## src/rtl/fifo_pop_ctrl.sv

```systemverilog
// rtl/fifo_pop_ctrl.sv - Pop controller draining a registered FIFO into a 2-entry output buffer
module fifo_pop_ctrl #(
    parameter int DATA_WIDTH = 6,
    parameter int BUF_DEPTH  = 2
) (
    input  logic                  clk,
    input  logic                  reset,
    input  logic                  enable,
    input  logic                  fifo_empty,
    input  logic                  fifo_almost_empty,
    input  logic [DATA_WIDTH-1:0] fifo_data,
    input  logic                  ready_in,
    output logic                  fifo_pop,
    output logic [DATA_WIDTH-1:0] data_out,
    output logic                  valid_out,
    output logic [1:0]            state,
    output logic [7:0]            pop_count,
    output logic                  error_underflow
);

    typedef enum logic [1:0] {
        IDLE  = 2'd0,
        DRAIN = 2'd1,
        STALL = 2'd2
    } state_t;

    state_t                st;
    logic [1:0]            occ;
    logic                  inflight;
    logic                  head;
    logic                  tail;
    logic                  xfer;
    logic [DATA_WIDTH-1:0] mem [BUF_DEPTH];

    assign state     = st;
    assign valid_out = (occ != 2'd0);
    assign data_out  = valid_out ? mem[head] : '0;
    assign xfer      = valid_out & ready_in;
    // With one index bit the tail is head offset by occupancy; a simultaneous
    // transfer at occ=1 lands the capture in the slot the head moves onto.
    assign tail      = head ^ occ[0];

    // Counting the in-flight word against buffer space guarantees a free slot at capture.
    assign fifo_pop = !reset & enable & !fifo_empty
                    & (({1'b0, occ} + {2'b00, inflight}) < 3'd2)
                    & !(fifo_almost_empty & inflight)
                    & (st != STALL);

    always_ff @(posedge clk or posedge reset) begin
        if (reset) begin
            st              <= IDLE;
            occ             <= 2'd0;
            inflight        <= 1'b0;
            head            <= 1'b0;
            pop_count       <= 8'd0;
            error_underflow <= 1'b0;
        end else begin
            inflight  <= fifo_pop;
            pop_count <= pop_count + {7'd0, fifo_pop};
            if (enable & fifo_empty & inflight & fifo_almost_empty)
                error_underflow <= 1'b1;
            if (xfer)
                head <= ~head;
            case ({inflight, xfer})
                2'b10:   occ <= occ + 2'd1;
                2'b01:   occ <= occ - 2'd1;
                default: occ <= occ;
            endcase
            case (st)
                IDLE:  if (enable & !fifo_empty) st <= DRAIN;
                DRAIN: begin
                    if (occ == 2'd2 && !ready_in)
                        st <= STALL;
                    else if ((!enable | fifo_empty) & !inflight)
                        st <= IDLE;
                end
                STALL: if (ready_in) st <= DRAIN;
                default: st <= IDLE;
            endcase
        end
    end

    // Storage needs no reset: occupancy alone decides what is visible.
    always_ff @(posedge clk) begin
        if (inflight)
            mem[tail] <= fifo_data;
    end

endmodule

```

## config.mk

```make
export PLATFORM = asap7
export DESIGN_NAME = fifo_pop_ctrl
export DESIGN_NICKNAME = d
export VERILOG_FILES = /design/src/rtl/fifo_pop_ctrl.sv
export SDC_FILE = /design/constraint.sdc
export NUM_CORES = 1
export LEC_CHECK = 0
export BUFFER_PORTS_ARGS = -buffer_cell BUFx2_ASAP7_75t_R
export CAP_MARGIN = 40
export CORE_MARGIN = 2.5
export CORE_UTILIZATION = 60
export CORNER = BC
export CTS_BUF_LIST = BUFx8_ASAP7_75t_R
export DETAILED_ROUTE_END_ITERATION = 7
export PLACE_DENSITY = 0.95
export SYNTH_ARGS = -nofsm -noshare
export SYNTH_HDL_FRONTEND = slang
export SYNTH_SLANG_ARGS = --single-unit
```

## constraint.sdc

```tcl
# times in ps, capacitances in fF
create_clock -name clk -period 435 [get_ports clk]
set_input_delay 43.5 -clock clk [delete_from_list [all_inputs] [get_ports clk]]
set_output_delay 43.5 -clock clk [all_outputs]
set_load 0.5 [all_outputs]
```

==> results of run 1 <==
cells by family after synthesis:
logic type | after synthesis | share of synthesized area, %
AO/OA/AOI/OAI | 29 | 15.4
XOR/XNOR | 9 | 7.93
buffers and inverters | 29 | 8.24
flip-flops | 27 | 48.5
other | 1 | 0.231
AND/OR/NAND/NOR | 41 | 19.7
stage by stage:
stage	utilization [%]	hold WS, ps	instances
after floorplan	-	40.9	150
after global placement	74.8	42.7	215
after detailed placement	74.8	43.9	215
after CTS	76.8	22.0	219
after global routing	76.8	21.2	219
final	76.8	21.8	219
layer usage:
metal	global-route usage [%]	share of wire (%)	vias up
M1	-	-	504
M2	7.62	32	679
M3	8.70	52	85
M4	1.90	11	20
M5	1.56	5.1	0
M6	0	0	0
M7	0	0	-
registers in the layout, indices dropped and copies added, names as in the netlist:
name,count
inflight,1
error_underflow,1
mem,12
state,2
head,1
occ,2
pop_count,8
cell usage after synthesis, types with 2 or more instances:
cell type | count | area, sq um
AND2x2 | 5 | 0.437
AND4x1 | 2 | 0.204
AO21x1 | 14 | 1.22
BUFx2 | 4 | 0.292
DFFASRHQNx1 | 15 | 5.69
DFFHQNx1 | 12 | 3.50
INVx1 | 21 | 0.919
INVx2 | 2 | 0.117
NAND2x1 | 9 | 0.787
NOR2x1 | 13 | 1.14
OA211x2 | 7 | 0.816
OA21x2 | 4 | 0.408
OAI21x1 | 3 | 0.350
OR3x1 | 3 | 0.262
OR4x1 | 5 | 0.510
XNOR2x1 | 4 | 0.700
XNOR2x2 | 4 | 0.642
cell usage in the layout, fill, tap and decap left out, types with 2 or more instances in the layout:
cell type    Yosys  routed
XNOR2x2          4       4
TIEHIx1          1      15
XNOR2x1          4       4
AO21x1          14      14
BUFx8            0       3
OAI21x1          3       3
AND2x2           5       5
OR4x1            5       5
OA211x2          7       7
INVx1           21      21
NAND2x1          9       9
DFFASRHQNx1     15      15
BUFx2            4      30
DFFHQNx1        12      12
OR3x1            3       3
AND4x1           2       2
INVx2            2       2
NOR2x1          13      13
OA21x2           4       4
critical path, cell delays in order, from the launching register on:
cell,delay (ps)
DFFASRHQNx1,63
INVx4,10
OA21x2,18
OR4x1,46
INVx1,17
BUFx2,16
report_power, final:
| group | internal [mW] | leakage, nW | total, mW | switching (mW) |
|---|---|---|---|---|
| clock | 0.0326 | 0.506 | 0.0613 | 0.0287 |
| combinational | 0.0718 | 8.17 | 0.120 | 0.0477 |
| sequential | 0.142 | 3.55 | 0.183 | 0.0406 |
path summary, 6_finish.rpt:
| path | from | to | slack, ps | cells after the start |
|---|---|---|---|---|
| max | occ[0] | fifo_pop | 185 | 5 |
| max in group asynchronous | reset | head | 391 | 2 |
| max reg2reg | occ[0] | pop_count[7] | 229 | 5 |
| min | fifo_data[2] | mem[1][2] | 22 | 2 |
| min in group asynchronous | reset | pop_count[1] | 27 | 2 |
| min reg2reg | pop_count[7] | pop_count[7] | 44 | 2 |
layout make-up:
type                       instances  share of cell area [%]
clock buffer                       3                    2.28
clock inverter                     1                   0.316
inverter                          24                    4.87
multi-input combinational         79                    35.3
sequential                        27                    39.8
tap                               40                    5.06
tie                               15                    2.84
timing repair buffer              30                    9.48
==> impl_metrics.csv, run 1 <==
group,metric,value,unit
route,drtPass1Iterations,3,
sta,maxSlewViolCount,0,
placed_design,numPortBuffers,30,
final_layout,fillers,140,
global_routing,grt_pass1_wl,598,um
logic_synthesis,synth_warnings,1,
logic_synthesis,syn_area_per_cell,0.139,sq um
sta,rsz0062_at_grt,"false",
route,ant_nets,0,
placed_design,place_ws,202,ps
final_layout,n_antenna_cell,0,
logic_synthesis,ys_types,26,
floorplan,rows,20,
global_routing,grt_use_total,4.08,%
sta,fmax,4000,MHz
floorplan,fp.dieW,10.6,um
sta,tns,0,ps
job,max_cap_violations,0,
clock_tree,clock-sinks,27,
clock_tree,root_buffer,"BUFx8",
sta,max-slew-margin-rel,70.5,%
worst_setup_path,crit_arrival,207,ps
clock_tree,holdBufCountCts,0,
final_layout,syn_to_final_growth,21.8,%
sta,setup_slack,185,ps
placed_design,dpl-instance-area,22.5,sq um
logic_synthesis,synthesis.area,18.9,sq um
clock_tree,postCtsSetupBuffers,0,
worst_setup_path,worstPathMaxFanout,9,
placed_design,place.gp.congestion,0.480,
final_layout,stdcell_area,23.1,sq um
placed_design,dpl.hpwl,303,um
power_and_ir_drop,power.density,15800,nW/um^2
logic_synthesis,ys_ff_latch,27,
floorplan,die_y,10.6,um
global_routing,grt_max_degree,17,
sta,finClkSkew,1.73,ps
route,drc,0,
clock_tree,clk_pin_slew,14,ps
route,drt-m2-wl,119,um
clock_tree,cts_buffer_depth,2,
logic_synthesis,synthCells,136,
worst_setup_path,endpoint_kind,"output port",
power_and_ir_drop,max-vdd-ir-drop,7.85,mV
outcome,status,"finished, final reports clean",
final_layout,drive_above_1_share,33.5,%
hold_path,min-delay-path-class,"input pin to flip-flop",
final_layout,seq_area,9.19,sq um
floorplan,dieArea,113,sq um
sta,finalSetupViolations,0,
route,wl_per_cell,1.71,um
floorplan,core_area,30.0,sq um
power_and_ir_drop,p_leak,12.2,nW
global_routing,overflow,0,
route,wl_m3,195,um
worst_setup_path,path_class,"flip-flop to output port",
sta,finalCriticalPeriod,250,ps
worst_setup_path,required,392,ps
route,drt_iter0_drc,32,
logic_synthesis,ys_seq_area_share,48.5,%
final_layout,multi_input_area,8.15,sq um
global_routing,first_global_vias,1220,
route,routed_wl,375,um
clock_tree,clk_latency,35,ps
sta,timing.final.crit_share,57.5,%
logic_synthesis,async_flop_share,55.6,%
power_and_ir_drop,total_power,0.364,mW
worst_setup_path,crit_path_start_kind,"flip-flop",
route,via_count,1288,
clock_tree,cts_buffers,3,
floorplan,initial_core_util,63.1,%
clock_tree,cts.repair.resized,0,
route,wl_m4,41,um
route,post_drt_via_cell_ratio,5.88,
clock_tree,cts_tree,"built",
clock_tree,h-tree-depth,1,
logic_synthesis,ys.flop_type,"DFFASRHQNx1",
final_layout,nets,192,
sta,tightest_slew,94.3,ps
sta,hold_viol_final,0,
floorplan,top_level_ports,31,
No activity file was read; power rests on OpenSTA's default activity.
==> run 2: changes to the inputs <==
CORE_UTILIZATION = 51   (was 60)
PLACE_DENSITY = 0.89   (was 0.95)
clock period = 230 ps   (was 435 ps; I/O delays follow)
==> run 2 against run 1 <==
Net effect: clock power up 92%; global-route usage down 0.30 points; routed wire length up 0.53%; flip-flop and latch count unchanged; first-iteration DRC count down 6.3%; design area up 1.5%.
==> impl_metrics.csv, run 2 (synthesized netlist as in run 1, its figures left out) <==
group,metric,value,unit
outcome,status,"finished, final reports clean",
worst_setup_path,path_class,"flip-flop to output port",
sta,timing.hold.ws,0.754,ps
clock_tree,h-tree-depth,1,
global_routing,grt_pass1_wl,593,um
final_layout,regMostFlops,"mem",
clock_tree,clock-sinks,27,
final_layout,mostFrequentLayoutCell,"BUFx2",
floorplan,fp.dieW,11.1,um
final_layout,syn_to_final_growth,23.6,%
clock_tree,postCtsSetupBuffers,0,
worst_setup_path,timing.rr.start,"inflight",
sta,setup_slack,10.5,ps
clock_tree,holdBufCountCts,0,
sta,fmax,4560,MHz
power_and_ir_drop,power.density,29500,nW/um^2
floorplan,die_y,11.1,um
final_layout,reg_top3,"mem: 12 flops, pop_count: 8 flops",
route,routed_wl,377,um
sta,tns,0,ps
worst_setup_path,required,207,ps
sta,maxSlewViolCount,0,
route,post_drt_via_cell_ratio,5.79,
worst_setup_path,endpoint_kind,"output port",
sta,finalCriticalPeriod,220,ps
clock_tree,clk_latency,35,ps
route,drt-m2-wl,122,um
global_routing,overflow,0,
clock_tree,cts.repair.resized,0,
hold_path,min-delay-path-class,"input pin to flip-flop",
worst_setup_path,cp_num_buf_inv,3,
placed_design,dpl.hpwl,303,um
final_layout,largest_reg_flops,12,
route,wl_m4,40,um
route,drt_iter0_drc,30,
final_layout,multi_input_area,8.16,sq um
sta,tightest_slew,78.1,ps
final_layout,drive_above_1_share,35.2,%
route,via_count,1296,
clock_tree,clk_pin_slew,14,ps
global_routing,grt_use_total,3.78,%
route,drtPass1Iterations,3,
power_and_ir_drop,total_power,0.691,mW
floorplan,core_area,34.3,sq um
sta,finalSetupViolations,0,
hold_path,holdPathStages,2,
final_layout,final_cell_mix,"30 x BUFx2, 21 x INVx1, 15 x DFFASRHQNx1, 15 x TIEHIx1, 14 x AO21x1",
clock_tree,cts_buffers,3,
sta,rsz0062_at_grt,"false",
route,wl_m3,192,um
floorplan,dieArea,123,sq um
worst_setup_path,cpPeakStageDelay,54,ps
worst_setup_path,rr_worst_depth,5,
clock_tree,root_buffer,"BUFx8",
hold_path,hold_end,"mem[0][4]",
final_layout,fillers,183,
final_layout,n_antenna_cell,0,
final_layout,nets,195,
floorplan,initial_core_util,55.2,%
floorplan,top_level_ports,31,
power_and_ir_drop,max-vdd-ir-drop,8.99,mV
worst_setup_path,crit_path_start_kind,"flip-flop",
sta,finClkSkew,1.48,ps
job,max_cap_violations,0,
worst_setup_path,critPathTopFamily,"flip-flops",
floorplan,rows,21,
global_routing,first_global_vias,1265,
final_layout,final_util,68.2,%
worst_setup_path,crit_arrival,197,ps
placed_design,numPortBuffers,30,
power_and_ir_drop,p_leak,12.5,nW
sta,hold_viol_final,0,
clock_tree,cts_buffer_depth,2,
worst_setup_path,worstPathMaxFanout,9,
clock_tree,cts_tree,"built",
worst_setup_path,worstReg2RegEnd,"pop_count[5]",
route,drc,0,
hold_path,hp-start,"fifo_data[4]",
final_layout,seq_area,9.19,sq um
route,wl_per_cell,1.68,um
route,ant_nets,0,
sta,max-slew-margin-rel,75.6,%
worst_setup_path,path_cells,"INVx2 > OA21x2 > OR4x2 > INVx1 > BUFx2",
sta,timing.final.crit_share,95.5,%
placed_design,place.gp.congestion,0.537,
placed_design,place_ws,33.1,ps
worst_setup_path,cp_slowest_cell,"DFFASRHQNx1",
global_routing,grt_max_degree,16,
worst_setup_path,r2r_setup_slack,36,ps
==> run 2: changes by cell type in the layout (fill, tap and decap cells not counted) <==
| cell | delta |
|---|---|
| BUFx3 | +3 |
| OR4x1 | -1 |
| OR4x2 | +1 |
==> run 2: how the worst max path moves through the flow <==
stage | to | startpoint | depth (start not counted) | slack (ps)
final | fifo_pop | inflight | 5 | 10
after floorplan | pop_count[7] | occ[0] | 6 | 42
after global placement | pop_count[7] | inflight | 5 | 38
after detailed placement | pop_count[5] | inflight | 5 | 33
after global routing | fifo_pop | inflight | 5 | 4
after CTS | fifo_pop | inflight | 5 | 5
==> run 2: final cells by class <==
cell class	instances	share of cell area, %
Clock inverter	1	0.312
Sequential cell	27	39.3
Tie cell	15	2.80
Inverter	24	4.80
Multi-Input combinational cell	79	34.9
Clock buffer	3	2.24
Timing Repair Buffer	33	10.5
Tap cell	42	5.23
==> run 2: per-layer routing <==
metal	part of all wire, %	GRT usage, %
M4	11	2.22
M2	32	6.69
M6	0	0
M5	5.6	1.37
M7	0	0
M3	51	8.11
==> run 2: per-stage QoR <==
step / area, sq um / instances
detailed placement: 22.8 / 220
floorplan: 19.6 / 150
global route: 23.4 / 224
CTS: 23.4 / 224
finish: 23.4 / 224
global placement: 22.8 / 220
==> run 2: power breakdown <==
group	switching [mW]	total, mW	internal, mW
combinational	0.107	0.246	0.139
sequential	0.0580	0.327	0.269
clock	0.0564	0.118	0.0618
total	0.221	0.691	0.470
==> run 3: changes to the inputs <==
CORE_ASPECT_RATIO = 0.9   (was unset)
RECOVER_POWER = 50   (was unset)
SLEW_MARGIN = 20   (was unset)
==> run 3 against run 2 <==
Net effect: first-iteration DRC count up 10%; clock power about the same; critical path depth unchanged; routed wire length decreased by 2.7%; global-route usage fell by 0.14 points; flip-flop and latch count unchanged; register-to-register slack hardly changed; clock-buffer cell count unchanged; via count decreased by 0.15%; total power is 0.54% higher; sequential share of layout area is 0.098 points higher; worst setup slack got worse by 0.16 ps; critical path type unchanged; largest power group unchanged; highest routed layer unchanged.
==> impl_metrics.csv, run 3 (synthesized netlist as in run 1, its figures left out) <==
group,metric,value,unit
clock_tree,clock-sinks,27,
job,max_cap_violations,0,
placed_design,numPortBuffers,30,
route,drtPass1Iterations,2,
worst_setup_path,path_class,"flip-flop to output port",
power_and_ir_drop,power.density,29800,nW/um^2
clock_tree,cts_buffer_depth,2,
clock_tree,h-tree-depth,1,
worst_setup_path,crit_path_start_kind,"flip-flop",
power_and_ir_drop,p_leak,12.5,nW
sta,finClkSkew,1.47,ps
final_layout,final_cell_mix,"31 x BUFx2, 21 x INVx1, 15 x DFFASRHQNx1, 15 x TIEHIx1, 14 x AO21x1",
final_layout,syn_to_final_growth,23.3,%
worst_setup_path,path_cells,"INVx2 > OA21x2 > OR4x2 > INVx1 > BUFx2",
clock_tree,cts_buffers,3,
global_routing,overflow,0,
floorplan,fp.dieW,11.4,um
power_and_ir_drop,max-vdd-ir-drop,8.51,mV
sta,finalSetupViolations,0,
sta,fmax,4550,MHz
clock_tree,postCtsSetupBuffers,0,
route,ant_nets,0,
clock_tree,root_buffer,"BUFx8",
sta,rsz0062_at_grt,"false",
power_and_ir_drop,total_power,0.695,mW
sta,tightest_slew,79.4,ps
floorplan,rows,20,
sta,timing.hold.ws,1.02,ps
worst_setup_path,required,207,ps
final_layout,nets,195,
placed_design,dpl-instance-area,22.7,sq um
route,drc,0,
floorplan,initial_core_util,55.0,%
worst_setup_path,endpoint_kind,"output port",
route,drt_iter0_drc,33,
global_routing,grt_max_degree,17,
clock_tree,clk_pin_slew,15,ps
final_layout,largest_reg_flops,12,
worst_setup_path,cp_slowest_cell,"DFFASRHQNx1",
final_layout,stdcell_area,23.3,sq um
clock_tree,cts_tree,"built",
route,post_drt_via_cell_ratio,5.83,
sta,maxSlewViolCount,0,
global_routing,grt_use_total,3.65,%
final_layout,n_antenna_cell,0,
floorplan,top_level_ports,31,
sta,max-slew-margin-rel,75.2,%
final_layout,drive_above_1_share,35.2,%
route,via_count,1294,
hold_path,holdPathStages,2,
global_routing,grt_pass1_wl,584,um
worst_setup_path,cpPeakStageDelay,55,ps
sta,hold_viol_final,0,
final_layout,regMostFlops,"mem",
final_layout,reg_top3,"mem: 12 flops, pop_count: 8 flops",
placed_design,place.gp.congestion,0.507,
sta,tns,0,ps
sta,finalCriticalPeriod,220,ps
clock_tree,clk_latency,35,ps
final_layout,fillers,169,
route,routed_wl,367,um
placed_design,dpl.hpwl,297,um
global_routing,first_global_vias,1217,
worst_setup_path,worstPathMaxFanout,9,
worst_setup_path,crit_arrival,197,ps
outcome,status,"finished, final reports clean",
floorplan,core_area,34.4,sq um
route,wl_per_cell,1.65,um
floorplan,die_y,10.8,um
hold_path,min-delay-path-class,"input pin to flip-flop",
floorplan,dieArea,123,sq um
worst_setup_path,rr_worst_depth,5,
final_layout,mostFrequentLayoutCell,"BUFx2",
sta,timing.final.crit_share,95.5,%
-- run 3: cell types whose count changed in the layout (fill, tap and decap cells not counted) --
cell / delta
INVx4: +1
BUFx3: -1
BUFx2: +1
INVx3: -1
-- run 3: per-stage QoR --
step	setup WS, ps	std cells	util [%]
2_1_floorplan	42.4	150	-
3_3_place_gp	37.1	218	66.1
3_5_place_dp	32.8	218	66.1
4_1_cts	4.34	222	67.8
5_1_grt	6.57	222	67.8
6_report	10.3	222	67.8
-- run 3: power by group --
part	leakage (nW)	internal, mW	switching (mW)
clock network	0.522	0.0622	0.0586
logic	8.42	0.139	0.108
registers	3.55	0.269	0.0580
-- run 3: layout make-up --
type / instances / area, sq um / share of cell area, %
Sequential cell: 27 / 9.19 / 39.4
Multi-Input combinational cell: 79 / 8.16 / 35.0
Timing Repair Buffer: 33 / 2.43 / 10.4
Tap cell: 40 / 1.17 / 5.00
Inverter: 24 / 1.12 / 4.81
Tie cell: 15 / 0.656 / 2.81
Clock buffer: 3 / 0.525 / 2.25
Clock inverter: 1 / 0.0875 / 0.375
-- run 3: repair_timing --
item	4_1_cts	5_1_grt
setup endpoints to repair	0	1
hold endpoints to repair	0	0
hold buffers	0	0
gates resized for setup	0	1
-- run 3: path summary, 6_finish.rpt --
path	startpoint	to	slack (ps)
worst max register to register	inflight	pop_count[5]	35
worst min-delay path	fifo_data[3]	mem[0][3]	1
min in group asynchronous	reset	pop_count[2]	11
max in group asynchronous	reset	pop_count[6]	207
worst min register to register	pop_count[7]	pop_count[7]	45
worst max-delay path	inflight	fifo_pop	10
-- run 3: routing by layer --
| layer | vias to the layer above | wire length [um] | track usage [%] |
|---|---|---|---|
| M1 | 506 | - | - |
| M2 | 684 | 129 | 6.99 |
| M3 | 83 | 180 | 7.47 |
| M4 | 21 | 37 | 1.96 |
| M5 | 0 | 20 | 1.33 |
| M6 | 0 | 0 | 0 |
| M7 | - | 0 | 0 |
-- run 3: critical path: cells and delay by family (launching register included) --
family,cells,cell delay [ps]
DFF,1,55
buffers and inverters,3,46
and+or+nand+nor,1,43
AOI/OAI and AO/OA,1,17
